File: src/rtl/dmem_ctrl.sv
// dmem_ctrl: data-memory bus controller behind the pipeline memory stage.
// Takes one load/store at a time, steers store data onto byte lanes, builds
// byte selects and runs one single-outstanding cycle on the data bus. A
// watchdog aborts bus cycles that the slave never acknowledges.
//
// Build option DMEM_MISALIGN_TRAP_EN: when defined, misaligned or illegal
// accesses skip the bus and complete with o_err=1, o_misalign=1. When it is
// undefined, such accesses are forced to natural alignment (illegal funct3
// becomes a word access) and o_misalign stays 0.
//
// state   | meaning
// --------+-----------------------------------------------------------
// ST_IDLE | waiting for i_req; decodes and latches the access
// ST_BUS  | o_bus_cyc high, waiting for i_bus_ack or watchdog expiry
// ST_RESP | o_ack high for one cycle with o_rdata / o_err / o_misalign

module dmem_ctrl #(
  parameter int unsigned TIMEOUT_CYCLES = 255
) (
  input  logic        i_clk,
  input  logic        i_rst_n,
  input  logic        i_req,
  input  logic        i_we,
  input  logic [31:0] i_addr,
  input  logic [2:0]  i_funct3,
  input  logic [31:0] i_wdata,
  output logic        o_ack,
  output logic [31:0] o_rdata,
  output logic        o_err,
  output logic        o_misalign,
  output logic        o_bus_cyc,
  output logic        o_bus_we,
  output logic [31:0] o_bus_addr,
  output logic [3:0]  o_bus_sel,
  output logic [31:0] o_bus_wdata,
  input  logic        i_bus_ack,
  input  logic [31:0] i_bus_rdata
);

  typedef enum logic [1:0] {
    ST_IDLE = 2'd0,
    ST_BUS  = 2'd1,
    ST_RESP = 2'd2
  } state_t;

  // Watchdog is a down-counter loaded on BUS entry; expiry is the cycle on
  // which it already reads zero, giving exactly TIMEOUT_CYCLES BUS cycles.
  localparam logic [7:0] TMO_LOAD = 8'(TIMEOUT_CYCLES - 1);

  state_t      state_q, state_d;
  logic [7:0]  cnt_q, cnt_d;
  logic        cyc_q, cyc_d;
  logic        we_q, we_d;
  logic [31:0] addr_q, addr_d;
  logic [3:0]  sel_q, sel_d;
  logic [31:0] wdata_q, wdata_d;
  logic        ack_q, ack_d;
  logic        err_q, err_d;
  logic        mis_q, mis_d;
  logic [31:0] rdata_q, rdata_d;

  logic [1:0]  req_a;
  logic        req_illegal;
  logic        req_trap;
  logic [3:0]  req_sel;
  logic [31:0] req_wdata;

  // Decode the incoming request: legality, byte selects and lane steering.
  always_comb begin
    req_a       = i_addr[1:0];
    // 011, 11x are never legal; stores only have 000/001/010.
    req_illegal = (i_funct3 == 3'b011) || (i_funct3[2:1] == 2'b11) ||
                  (i_we && i_funct3[2]);
    req_sel     = 4'b1111;
    req_wdata   = i_wdata;
    if (!req_illegal) begin
      case (i_funct3[1:0])
        2'b00: begin
          req_sel   = 4'b0001 << req_a;
          req_wdata = {4{i_wdata[7:0]}};
        end
        2'b01: begin
          // Halfword lanes follow a[1] only, so a[0] is ignored here.
          req_sel   = 4'b0011 << {req_a[1], 1'b0};
          req_wdata = {2{i_wdata[15:0]}};
        end
        default: begin
          req_sel   = 4'b1111;
          req_wdata = i_wdata;
        end
      endcase
    end
`ifdef DMEM_MISALIGN_TRAP_EN
    req_trap = req_illegal ||
               ((i_funct3[1:0] == 2'b01) && req_a[0]) ||
               ((i_funct3[1:0] == 2'b10) && (req_a != 2'b00));
`else
    req_trap = 1'b0;
`endif
  end

  // Next-state and registered-output logic.
  always_comb begin
    state_d = state_q;
    cnt_d   = cnt_q;
    cyc_d   = cyc_q;
    we_d    = we_q;
    addr_d  = addr_q;
    sel_d   = sel_q;
    wdata_d = wdata_q;
    ack_d   = 1'b0;
    err_d   = err_q;
    mis_d   = mis_q;
    rdata_d = rdata_q;

    case (state_q)
      ST_IDLE: begin
        if (i_req) begin
          if (req_trap) begin
            ack_d   = 1'b1;
            err_d   = 1'b1;
            mis_d   = 1'b1;
            rdata_d = '0;
            state_d = ST_RESP;
          end else begin
            cyc_d   = 1'b1;
            we_d    = i_we;
            addr_d  = {i_addr[31:2], 2'b00};
            sel_d   = req_sel;
            wdata_d = i_we ? req_wdata : '0;
            cnt_d   = TMO_LOAD;
            state_d = ST_BUS;
          end
        end
      end

      ST_BUS: begin
        // An ack on the expiry cycle still completes normally.
        if (i_bus_ack) begin
          rdata_d = we_q ? '0 : i_bus_rdata;
          err_d   = 1'b0;
          mis_d   = 1'b0;
          ack_d   = 1'b1;
          state_d = ST_RESP;
        end else if (cnt_q == 8'd0) begin
          rdata_d = '0;
          err_d   = 1'b1;
          mis_d   = 1'b0;
          ack_d   = 1'b1;
          state_d = ST_RESP;
        end else begin
          cnt_d = cnt_q - 8'd1;
        end
        if (i_bus_ack || (cnt_q == 8'd0)) begin
          cyc_d   = 1'b0;
          we_d    = 1'b0;
          addr_d  = '0;
          sel_d   = '0;
          wdata_d = '0;
        end
      end

      ST_RESP: begin
        err_d   = 1'b0;
        mis_d   = 1'b0;
        rdata_d = '0;
        state_d = ST_IDLE;
      end

      default: begin
        cyc_d   = 1'b0;
        err_d   = 1'b0;
        mis_d   = 1'b0;
        rdata_d = '0;
        state_d = ST_IDLE;
      end
    endcase
  end

  // State and output registers; reset drops the bus cycle asynchronously.
  always_ff @(posedge i_clk or negedge i_rst_n) begin
    if (!i_rst_n) begin
      state_q <= ST_IDLE;
      cnt_q   <= '0;
      cyc_q   <= 1'b0;
      we_q    <= 1'b0;
      addr_q  <= '0;
      sel_q   <= '0;
      wdata_q <= '0;
      ack_q   <= 1'b0;
      err_q   <= 1'b0;
      mis_q   <= 1'b0;
      rdata_q <= '0;
    end else begin
      state_q <= state_d;
      cnt_q   <= cnt_d;
      cyc_q   <= cyc_d;
      we_q    <= we_d;
      addr_q  <= addr_d;
      sel_q   <= sel_d;
      wdata_q <= wdata_d;
      ack_q   <= ack_d;
      err_q   <= err_d;
      mis_q   <= mis_d;
      rdata_q <= rdata_d;
    end
  end

  assign o_ack       = ack_q;
  assign o_rdata     = rdata_q;
  assign o_err       = err_q;
  assign o_misalign  = mis_q;
  assign o_bus_cyc   = cyc_q;
  assign o_bus_we    = we_q;
  assign o_bus_addr  = addr_q;
  assign o_bus_sel   = sel_q;
  assign o_bus_wdata = wdata_q;

endmodule

File: config.mk
export PLATFORM = asap7
export DESIGN_NAME = dmem_ctrl
export DESIGN_NICKNAME = d
export VERILOG_FILES = /design/src/rtl/dmem_ctrl.sv
export SDC_FILE = /design/constraint.sdc
export NUM_CORES = 1
export LEC_CHECK = 0
export BUFFER_PORTS_ARGS = -buffer_cell BUFx4_ASAP7_75t_R
export CAP_MARGIN = 5
export CORE_MARGIN = 2
export CORE_UTILIZATION = 48
export CORNER = TC
export CTS_BUF_LIST = BUFx4_ASAP7_75t_R BUFx8_ASAP7_75t_R
export DETAILED_ROUTE_END_ITERATION = 6
export GPL_TIMING_DRIVEN = 0
export PLACE_DENSITY = 0.8
export SETUP_SLACK_MARGIN = 15.0
export SLEW_MARGIN = 40
export SYNTH_ARGS = -nofsm -noshare
export SYNTH_HDL_FRONTEND = slang
export SYNTH_SLANG_ARGS = --single-unit
File: constraint.sdc
# times in ps, capacitances in fF
create_clock -name i_clk -period 245 [get_ports i_clk]
set_input_delay 36.75 -clock i_clk [delete_from_list [all_inputs] [get_ports i_clk]]
set_output_delay 36.75 -clock i_clk [all_outputs]
set_load 2 [all_outputs]
==> summary.md, run 1 <==
| Metric | Value |
|---|---|
| Slew @ Worst Pin | 147.3 ps |
| VDD IR-drop max | 5.388 mV |
| Clk slew on worst S/H paths | 32 ps |
| Synth async-reset ratio | 100.0% |
| Hold WC Path Type | input port to flop |
| Top cell type's share of synthesized area | 53.53% |
| Worst reg2reg path endpoint | o_bus_addr[18] |
| Die Wd | 16.85 um |
| Synth Instances | 532 |
| Starting density of the core | 48.84% |
| Post-layout min period | 252.1 ps |
| Placed cells | 946 |
| Tcrit/Tclk final | 102.9% |
| Synth area leader | DFFASRHQNx1 |
| DRC viols | 0 |
| Kind of critical path | flop to flop |
| Nets | 1069 |
| MaxCap Viol Count | 0 |
| Post-DP HPWL | 1815 um |
| Hold Fails Final Rpt | 0 |
| Top post-synthesis cells by area | DFFASRHQNx1 54%, OAI21x1 6.3%, INVx1 6.3% |
| Global Route Usage Sum | 9.998% |
| Area taken by flip-flops and latches | 42.46 um2 |
| Root buffer cell | BUFx4 |
| Unrepaired setup endpoints after global routing | true |
| Reg2Reg Setup Slack | -7 ps |
| Io pins | 209 |
| RR Startpoint | cnt_q[7] |
| Final setup violation count | 79 |
| Starting DRT DRC Count | 126 |
| Setup ws final | -7.068 ps |
| Most used flip-flop cell after synthesis | DFFASRHQNx1 |
| Footprint of the multi-input gates | 29.32 um2 |
| Register area share after synthesis | 53.53% |
| Total chip power | 2.196 mW |
| Clk sink count | 112 |
| Design Area, Final | 121.3 um2 |
| Die Ht | 16.85 um |
| Hold_ws | 8.308 ps |
| R2R depth | 6 |
| Detailed-route wire length per cell | 2.274 um |
| Relative slew slack | 53.98% |
| Clock buffer depth | 2 |
| Synth cell types | 35 |
| GRT Residual Overflow | 0 |
| Row Count | 47 |
| Run status | finished with violations |
| CTS tree | done |
| Total Wirelength | 2420 um |
| Placed Area | 109.3 um2 |
| WP data required | 308 ps |
| Final instance count without filler cells | 1064 |
| 1st-pass router iterations | 4 |
| Core Box Area | 162.4 um2 |
| H-Tree Depth | 3 |
| Filler Cell Count | 721 |
| Failing checks | negative setup slack |
| Layout area overhead | 52.94% |
| Via count | 7018 |
| Setup crit end kind | flop |
| Final GP Congestion | 0.5814 |
| Die area | 284.1 um2 |
| Vias in the first global route | 6521 |
| CP max FO | 10 |
| PD cells | 18110 nW/um2 |
| Startpoint type of the worst setup path | flop |
| Final slew viol count | 0 |
| Drt via density | 6.596 |
| Worst EP arrival | 315 ps |
| First-pass GRT wire length | 3585 um |
| Fmax | 3.967 GHz |
| Syn_area_per_cell | 0.1491 um2 |
| Skew final | 5.037 ps |
| Post-route ant nets | 0 |
| # diodes | 0 |
| Synthesized area | 79.32 um2 |
| Clock latency on the worst-skew pair | 67 ps |
| Crit. Startpoint | cnt_q[7] |
| Yosys warning total | 1 |
| CTS Buf Count | 9 |
| Leak | 96.59 nW |
| Buffers on Ports | 205 |
| Critical path destination | o_bus_addr[18] |
| Largest net degree at the start of global routing | 46 |
| Seq cells post-synth | 112 |
| Share of cells above drive strength 1 | 45.46% |
-- how the worst min path moves through the flow --
| stage | to | start | depth (start not counted) |
|---|---|---|---|
| after CTS | o_bus_wdata[1] | i_wdata[1] | 3 |
| after detailed placement | o_rdata[15] | i_rst_n | 1 |
| final | o_bus_wdata[1] | i_wdata[1] | 3 |
| after global routing | o_rdata[2] | i_bus_rdata[2] | 3 |
| after floorplan | cnt_q[0] | i_rst_n | 0 |
| after global placement | o_bus_cyc | o_bus_cyc | 1 |
-- cell usage after synthesis, types with 9 or more instances --
master	number
OR2x2	9
INVx1	114
BUFx2	31
AO22x1	31
AND2x2	19
AND4x1	9
OA211x2	12
AO32x1	33
NAND2x1	20
OAI21x1	43
AO21x1	49
OA21x2	10
DFFASRHQNx1	112
-- metal layers --
metal  track usage [%]  wire, um  up-vias
M1                   -         -     2546
M2               20.64       790     3740
M3               19.53      1125      622
M4               5.612       381      110
M5               3.324       123        0
M6                   0         0        0
M7                   0         0        -
-- kinds of logic after synthesis --
kind of cell / after synthesis / synth area share [%]
compound gates: 186 / 26.32
buf+inv: 154 / 10.53
flops: 112 / 53.53
other cells: 2 / 0.1103
simple gates: 78 / 9.504
-- through the flow --
| step | util (%) | setup slack [ps] | setup TNS [ps] |
|---|---|---|---|
| finish | 74.69 | -7.068 | -285.3 |
| global route | 74.69 | -12.13 | -634.1 |
| CTS | 73.95 | -3.570 | -43.17 |
| detailed placement | 67.30 | -35.77 | -2118 |
| global placement | 66.75 | -33.01 | -1897 |
| floorplan | - | -8.999 | -348.2 |
-- sequential cells by signal, summed over array words and instances (netlist names) --
register	count
cnt_q	8
o_ack	1
o_bus_addr	30
o_bus_cyc	1
o_bus_sel	4
o_bus_wdata	32
o_bus_we	1
o_err	1
o_rdata	32
state_q	2
-- power by group --
part / internal, mW / switching [mW]
Combinational: 0.613 / 0.558
Clock: 0.0923 / 0.181
Sequential: 0.685 / 0.0665
-- cells in the final DEF, fill, tap and decap left out, drive strengths merged --
cell type    n
OAI21       44
CKINVDC      1
DFFASRHQN  112
AOI22        1
AOI21        4
AO211        1
AO21        49
INV        120
AND2        19
OR5          1
OR4          4
AO22        31
NAND3        2
OA21        10
AND3         5
AO32        33
OR2          9
TIEHI      112
AND5         3
NOR2         1
TIELO        3
AND4        11
OA211       12
NAND2       20
OA31         1
BUF        357
OR3          3
AOI211       1
-- cell type report --
type | count | area share (%)
inverters | 115 | 4.243
flip-flops and latches | 112 | 35.00
clock inverters | 6 | 0.5889
clock buffers | 10 | 0.9014
plain buffers | 37 | 3.534
tie cells | 115 | 4.147
repair buffers | 310 | 25.16
multi-input cells | 265 | 24.17
well taps | 94 | 2.260
-- worst max-delay path, stage by stage (launching register included) --
cell,delay [ps]
DFFASRHQNx1,73
AND4x1,40
AO211x2,42
NAND2x2,16
BUFx6f,24
BUFx6f,22
AO22x1,29
-- what timing repair did --
item | in CTS | in global routing
setup endpoints to repair | 107 | 108
resized for setup | 54 | 14
setup buffers | 24 | 6
pin swaps | 17 | 20
hold buffers | 65 | 0
cloned | 5 | 4
hold endpoints to repair | 91 | 0
Note: power is estimated with default switching activity, not from simulation.
==> run 2, diff against run 1 <==
--- a/config.mk
+++ b/config.mk
@@ -5,10 +5,11 @@
 export SDC_FILE = /design/constraint.sdc
 export NUM_CORES = 1
 export LEC_CHECK = 0
+export ABC_AREA = 1
 export BUFFER_PORTS_ARGS = -buffer_cell BUFx4_ASAP7_75t_R
 export CAP_MARGIN = 5
 export CORE_MARGIN = 2
-export CORE_UTILIZATION = 48
+export CORE_UTILIZATION = 49
 export CORNER = TC
 export CTS_BUF_LIST = BUFx4_ASAP7_75t_R BUFx8_ASAP7_75t_R
 export DETAILED_ROUTE_END_ITERATION = 6
==> run 2 against run 1 <==
  * The flow still finishes with violations (negative setup slack)
  * Synthesized cell count up 22%
  * Cell area up 13%
  * Utilization up 2.4 points
  * Sequential power up 15%
  * Hold slack worse by 4.3 ps
  * Critical path type unchanged
  * Critical endpoint is now o_bus_wdata[30]
  * Largest power group unchanged
  * Highest routed layer unchanged
==> summary.md, run 2 <==
| Metric | Value |
|---|---|
| Most common cell after layout, fill and taps aside | BUFx4 |
| Design Area, Final | 137.1 um2 (+13%) |
| Global Route Usage Sum | 9.684% (-0.31 points) |
| Post-DP HPWL | 1787 um (-1.5%) |
| # diodes | 0 (unchanged) |
| CP bufs+invs | 3 (+1) |
| Synth area leader | DFFASRHQNx1 |
| Die Ht | 17.53 um (+4.0%) |
| Leak | 105.1 nW (+8.8%) |
| Starting DRT DRC Count | 166 (+32%) |
| Final GP Congestion | 0.5649 (-2.8%) |
| 1st-pass router iterations | 4 (unchanged) |
| Largest net degree at the start of global routing | 45 (-2.2%) |
| Worst path cell trace | NAND2x1 -> NOR2x2 -> AOI21x1 -> BUFx6f -> NOR2x2 -> BUFx6f -> BUFx6f -> AOI21x1 |
| Starting density of the core | 50.39% (+1.6 points) |
| Commonest cells in the netlist | 171 x INVx1, 112 x DFFASRHQNx1, 72 x NAND2x1 |
| Post-layout min period | 262.8 ps (+10.75 ps) |
| Total Wirelength | 2508 um (+3.6%) |
| XOR/XNOR Fraction of Synth Area | 0.1789% (+0.18 points) |
| H-Tree Depth | 3 (unchanged) |
| Synth cell types | 26 (-26%) |
| Share of cells above drive strength 1 | 39.86% (-5.6 points) |
| Startpoint type of the worst setup path | flop |
| Crit path largest cell delay | 72 ps (about the same) |
| Post-synthesis compound-gate area fraction | 26.01% (-0.32 points) |
| Clock buffer depth | 2 (unchanged) |
| CTS Buf Count | 9 (unchanged) |
| Clk slew on worst S/H paths | 36 ps (+4 ps) |
| Detailed-route wire length per cell | 2.044 um (-10%) |
| Slew @ Worst Pin | 180.9 ps (+33.63 ps) |
| Tcrit/Tclk final | 107.3% (+4.4 points) |
| Setup ws final | -17.82 ps (-10.75 ps) |
| PD cells | 20180 nW/um2 (+11%) |
| CP max FO | 6 (-4) |
| Synthesized area | 89.64 um2 (+13%) |
| Top post-synthesis cells by area | DFFASRHQNx1 47%, OAI22x1 11%, INVx1 8.3% |
| MaxCap Viol Count | 0 (unchanged) |
| Hold WC Path Type | input port to flop |
| Die Wd | 17.53 um (+4.0%) |
| Crit-path slowest cell | DFFASRHQNx1 |
| CTS tree | done |
| Die area | 307.1 um2 (+8.1%) |
| VDD IR-drop max | 6.648 mV (+23%) |
| Skew final | 6.411 ps (+1.374 ps) |
| Most used flip-flop cell after synthesis | DFFASRHQNx1 |
| Kind of critical path | flop to flop |
| Register area share after synthesis | 47.36% (-6.2 points) |
| GRT Residual Overflow | 0 (unchanged) |
| Via count | 7515 (+7.1%) |
| Setup crit end kind | flop |
| Fmax | 3.805 GHz (-4.1%) |
| Clk sink count | 112 (unchanged) |
| Count leader, synth | INVx1 |
| Post-route ant nets | 0 (unchanged) |
| Run status | finished with violations |
| Syn_area_per_cell | 0.1381 um2 (-7.4%) |
| Hold Fails Final Rpt | 0 (unchanged) |
| Commonest non-fill, non-tap cells in the layout | 212 x BUFx4, 166 x INVx1, 112 x DFFASRHQNx1, 112 x TIEHIx1, 94 x BUFx2 |
| Relative slew slack | 43.47% (-11 points) |
| Synth Instances | 649 (+22%) |
| Main combinational cell family by area after synthesis | compound AO/OA/AOI/OAI gates |
| Crit path max-delay family | buffers and inverters |
| Seq cells post-synth | 112 (unchanged) |
| Yosys warning total | 1 (unchanged) |
| Unrepaired setup endpoints after global routing | true |
| Crit path top cell by count | BUFx6f |
| Synth async-reset ratio | 100.0% (unchanged) |
| Adder-Cell Fraction of Synth Area | 0% (unchanged) |
| Placed Area | 119.5 um2 (+9.3%) |
| Row Count | 49 (+4.3%) |
| Core Box Area | 177.9 um2 (+9.5%) |
| Final setup violation count | 100 (+27%) |
| Worst EP arrival | 315 ps (about the same) |
| Vias in the first global route | 6930 (+6.3%) |
| Top cell type's share of synthesized area | 47.36% (-6.2 points) |
| DRC viols | 0 (unchanged) |
| Root buffer cell | BUFx4 |
| Layout area overhead | 52.98% (about the same) |
| Post-layout util | 77.08% (+2.4 points) |
| Failing checks | negative setup slack |
| Simple-gate share of the synthesized area | 14.70% (+5.2 points) |
| Nets | 1228 (+15%) |
| Io pins | 209 (unchanged) |
| Total chip power | 2.767 mW (+26%) |
| Buffers on Ports | 205 (unchanged) |
| First-pass GRT wire length | 3801 um (+6.0%) |
| WP data required | 297 ps (-11 ps) |
| Clock latency on the worst-skew pair | 70 ps (+2 ps) |
| Final slew viol count | 0 (unchanged) |
| Drt via density | 6.125 (-7.1%) |
-- run 2: changes by cell type after synthesis, sizes merged, moves of 12 or more --
cell	before	now
AND2	19	5
AO21	49	11
AO22	31	0
AO32	33	0
AOI21	4	44
INV	115	172
NAND2	20	75
NOR2	1	55
OA211	12	0
OAI22	0	66
-- run 2: final timing paths --
check	start	to	slack (ps)	cells after the start
min	i_addr[28]	o_bus_addr[28]	4	4
max in group asynchronous	i_rst_n	o_bus_wdata[31]	149	4
max reg2reg	cnt_q[3]	o_bus_wdata[30]	-18	8
min in group asynchronous	i_rst_n	o_rdata[23]	9	4
max	cnt_q[3]	o_bus_wdata[30]	-18	8
min reg2reg	o_bus_addr[3]	o_bus_addr[3]	53	1
-- run 2: per-layer routing --
layer	vias to the layer above	GRT usage, %	wire length [um]
M7	-	0	0
M6	0	0	0
M5	0	2.689	109
M4	99	4.777	384
M3	558	18.17	1135
M2	4016	22.02	878
M1	2842	-	-
-- run 2: timing repair --
action                                  CTS  global route
cloned                                   11             0
endpoints found under the setup margin  111           111
gates resized for setup                  90            14
hold buffers                             73             7
pin swaps                                29            16
hold endpoints to repair                108             7
setup buffers                            49             5
-- run 2: layout make-up --
class | instances | area [um2]
Fill cell | 781 | 40.77
Clock buffer | 10 | 1.094
Clock inverter | 6 | 0.9185
Multi-Input combinational cell | 328 | 38.17
Tap cell | 98 | 2.858
Tie cell | 115 | 5.030
Inverter | 172 | 7.655
Buffer | 36 | 4.374
Sequential cell | 112 | 42.46
Timing Repair Buffer | 350 | 34.57
-- run 2: worst reg2reg max path, stage delays in order (launching register included) --
cell and delay [ps]:
DFFASRHQNx1 72, NAND2x1 27, NOR2x2 19, AOI21x1 21, BUFx6f 23, NOR2x2 15, BUFx6f 30, BUFx6f 25
AOI21x1 13
-- run 2: where the power goes --
part           internal (mW)  switching, mW  total [mW]
Combinational          0.775          0.827        1.60
Clock                 0.0992          0.203       0.302
Sequential             0.739          0.124       0.863
-- run 2: kinds of logic after synthesis --
| logic type | Yosys count |
|---|---|
| buffers and inverters | 208 |
| AO/OA/AOI/OAI | 183 |
| AND/OR/NAND/NOR | 143 |
| flip-flops | 112 |
| other | 2 |
| XOR/XNOR | 1 |
-- run 2: metrics by stage --
| step | setup WS [ps] | setup TNS, ps | hold slack [ps] | cells |
|---|---|---|---|---|
| finish | -17.82 | -1025 | 4.038 | 1227 |
| global route | -24.60 | -1650 | -1.439 | 1227 |
| CTS | -10.61 | -375.8 | 0.6519 | 1216 |
| detailed placement | -86.63 | -8199 | 50.07 | 1067 |
| global placement | -87.31 | -8288 | 55.00 | 1065 |
| floorplan | -57.45 | -5212 | 15.59 | 762 |
==> run 3, diff against run 2 <==
--- a/config.mk
+++ b/config.mk
@@ -14,7 +14,8 @@
 export CTS_BUF_LIST = BUFx4_ASAP7_75t_R BUFx8_ASAP7_75t_R
 export DETAILED_ROUTE_END_ITERATION = 6
 export GPL_TIMING_DRIVEN = 0
-export PLACE_DENSITY = 0.8
+export MAX_ROUTING_LAYER = M5
+export PLACE_DENSITY = 0.86
 export SETUP_SLACK_MARGIN = 15.0
 export SLEW_MARGIN = 40
 export SYNTH_ARGS = -nofsm -noshare
==> run 3 against run 2 <==
  * The run still ends with negative setup slack unresolved
  * Clock power barely moved
  * Sequential power barely moved
  * Die area did not move
  * Wire length rose by 1.9%
  * Hold slack improved by 0.46 ps
  * Clock skew fell by 0.13 ps
  * Via count fell by 1.4%
  * Worst setup slack got worse by 5.8 ps
  * Maximum frequency fell by 2.1%
  * Utilization fell by 0.20 points
  * Register-to-register slack got worse by 6 ps
  * Combinational power barely moved
  * Critical path type unchanged
  * Largest cell class unchanged
  * Highest routed layer unchanged
==> summary.md, run 3 (synthesized netlist as in run 2, its figures left out) <==
| Metric | Value |
|---|---|
| PD cells | 20360 nW/um2 (+0.87%) |
| MaxCap Viol Count | 0 (unchanged) |
| Slew @ Worst Pin | 178.9 ps (-1.992 ps) |
| Clock latency on the worst-skew pair | 70 ps (about the same) |
| Total chip power | 2.784 mW (+0.60%) |
| Reg2Reg Setup Slack | -24 ps (-6 ps) |
| Post-DP HPWL | 1804 um (+0.94%) |
| WP data required | 295 ps (-2 ps) |
| Clock buffer depth | 2 (unchanged) |
| Vias in the first global route | 7127 (+2.8%) |
| Leak | 104.4 nW (-0.71%) |
| Io pins | 209 (unchanged) |
| Tcrit/Tclk final | 109.6% (+2.4 points) |
| H-Tree Depth | 3 (unchanged) |
| RR Startpoint | cnt_q[5] |
| Die Ht | 17.53 um (unchanged) |
| R2R depth | 7 (-1) |
| Core Box Area | 177.9 um2 (unchanged) |
| Design Area, Final | 136.8 um2 (-0.27%) |
| # diodes | 0 (unchanged) |
| Root buffer cell | BUFx4 |
| Final instance count without filler cells | 1218 (-0.73%) |
| Buffers on Ports | 205 (unchanged) |
| Global Route Usage Sum | 12.76% (+3.1 points) |
| Startpoint type of the worst setup path | flop |
| Final setup violation count | 105 (+5.0%) |
| Hold Fails Final Rpt | 0 (unchanged) |
| Final GP Congestion | 0.6302 (+12%) |
| Starting DRT DRC Count | 137 (-17%) |
| Filler Cell Count | 728 (-6.8%) |
| Clk sink count | 112 (unchanged) |
| Relative slew slack | 44.10% (+0.62 points) |
| Routed wl M3 | 1197 um (+5.5%) |
| Fmax | 3.723 GHz (-2.1%) |
| Skew final | 6.279 ps (-0.1317 ps) |
| Failing checks | negative setup slack |
| Largest net degree at the start of global routing | 42 (-6.7%) |
| Detailed-route wire length per cell | 2.099 um (+2.7%) |
| Clk slew on worst S/H paths | 35 ps (about the same) |
| Die area | 307.1 um2 (unchanged) |
| GRT Residual Overflow | 0 (unchanged) |
| Setup crit end kind | flop |
| Final slew viol count | 0 (unchanged) |
| DRT M2 WL | 825 um (-6.0%) |
| VDD IR-drop max | 6.623 mV (-0.38%) |
| Crit. Startpoint | cnt_q[5] |
| Run status | finished with violations |
| Most common cell after layout, fill and taps aside | BUFx4 |
| Placed Area | 119.5 um2 (unchanged) |
| Post-layout util | 76.88% (-0.20 points) |
| Layout area overhead | 52.57% |
| Hold WC Path Type | input port to flop |
| Total Wirelength | 2556 um (+1.9%) |
| Critical path destination | o_rdata[28] |
| Share of cells above drive strength 1 | 39.64% (-0.22 points) |
| Unrepaired setup endpoints after global routing | true |
| Setup TNS | -1702 ps (-676.6 ps) |
| Hold_ws | 4.499 ps (+0.4610 ps) |
| DRC viols | 0 (unchanged) |
| Die Wd | 17.53 um (unchanged) |
| Nets | 1219 (-0.73%) |
| Starting density of the core | 50.39% (unchanged) |
| Pre-CTS setup slack | -85.60 ps (+1.027 ps) |
| M4 Wirelength | 428 um (+11%) |
| Row Count | 49 (unchanged) |
| Commonest non-fill, non-tap cells in the layout | 212 x BUFx4, 164 x INVx1, 112 x DFFASRHQNx1, 112 x TIEHIx1, 91 x BUFx2 |
| Setup ws final | -23.58 ps (-5.763 ps) |
| Placed cells | 1067 (unchanged) |
| Worst EP arrival | 319 ps (+4 ps) |
| First-pass GRT wire length | 3842 um (+1.1%) |
| Via count | 7409 (-1.4%) |
| 1st-pass router iterations | 4 (unchanged) |
| CP max FO | 5 (-1) |
| Kind of critical path | flop to flop |
| Drt via density | 6.083 (-0.68%) |
| CTS Buf Count | 9 (unchanged) |
| Post-route ant nets | 0 (unchanged) |
| CTS tree | done |
| Worst reg2reg path endpoint | o_rdata[28] |
| Post-layout min period | 268.6 ps (+5.763 ps) |
==> run 3: cell count changes in the layout (fill, tap and decap cells not counted), sizes merged <==
cell / previous run / this run
BUF: 396 / 387
==> run 3: area by class of cell <==
type,count,area (um2),share of cell area [%]
Multi-Input combinational cell,328,38.23,27.95
Tie cell,115,5.030,3.678
Clock buffer,10,1.094,0.7996
Buffer,35,4.461,3.262
Sequential cell,112,42.46,31.04
Timing Repair Buffer,342,34.03,24.88
Inverter,172,7.684,5.618
Clock inverter,6,0.9185,0.6716
Tap cell,98,2.858,2.090
==> run 3: worst min-delay path by stage <==
stage,startpoint,end,slack (ps),cells past startpoint
after floorplan,i_rst_n,cnt_q[0],16,0
after global placement,o_rdata[9],o_rdata[9],55,1
after detailed placement,i_rst_n,o_rdata[15],52,1
after CTS,i_bus_ack,o_rdata[17],2,3
after global routing,i_addr[25],o_bus_addr[25],0.4,4
final,i_addr[17],o_bus_addr[17],4,4
==> run 3: worst max-delay path, stage by stage, from the launching register on <==
cell and delay [ps]:
DFFASRHQNx1 73, NAND2x1 26, NOR2x1 22, AOI21x1 33, BUFx6f 29, NOR2x2 21, BUFx6f 28, OAI22x1 13
==> run 3: report_power, final <==
group	switching, mW	leakage (nW)	total (mW)	internal [mW]
clock network	0.203	2.25	0.302	0.0992
logic	0.834	84.0	1.62	0.783
registers	0.126	18.2	0.865	0.739
total	1.16	104	2.78	1.62
==> run 3: routing by layer <==
layer  up-vias  track usage [%]  part of all wire [%]
M7           -                -                     0
M5           0            2.689                   4.1
M3         557            18.87                    47
M1        2824                -                     -
M4         100            5.942                    17
M6           0                -                     0
M2        3928            20.68                    32
==> run 3: what timing repair did <==
item	in CTS	in global routing
endpoints found under the hold margin	110	3
pin swaps	20	22
gates cloned	9	0
hold buffers	74	3
resized for setup	74	30
setup buffers	32	21
endpoints found under the setup margin	111	116
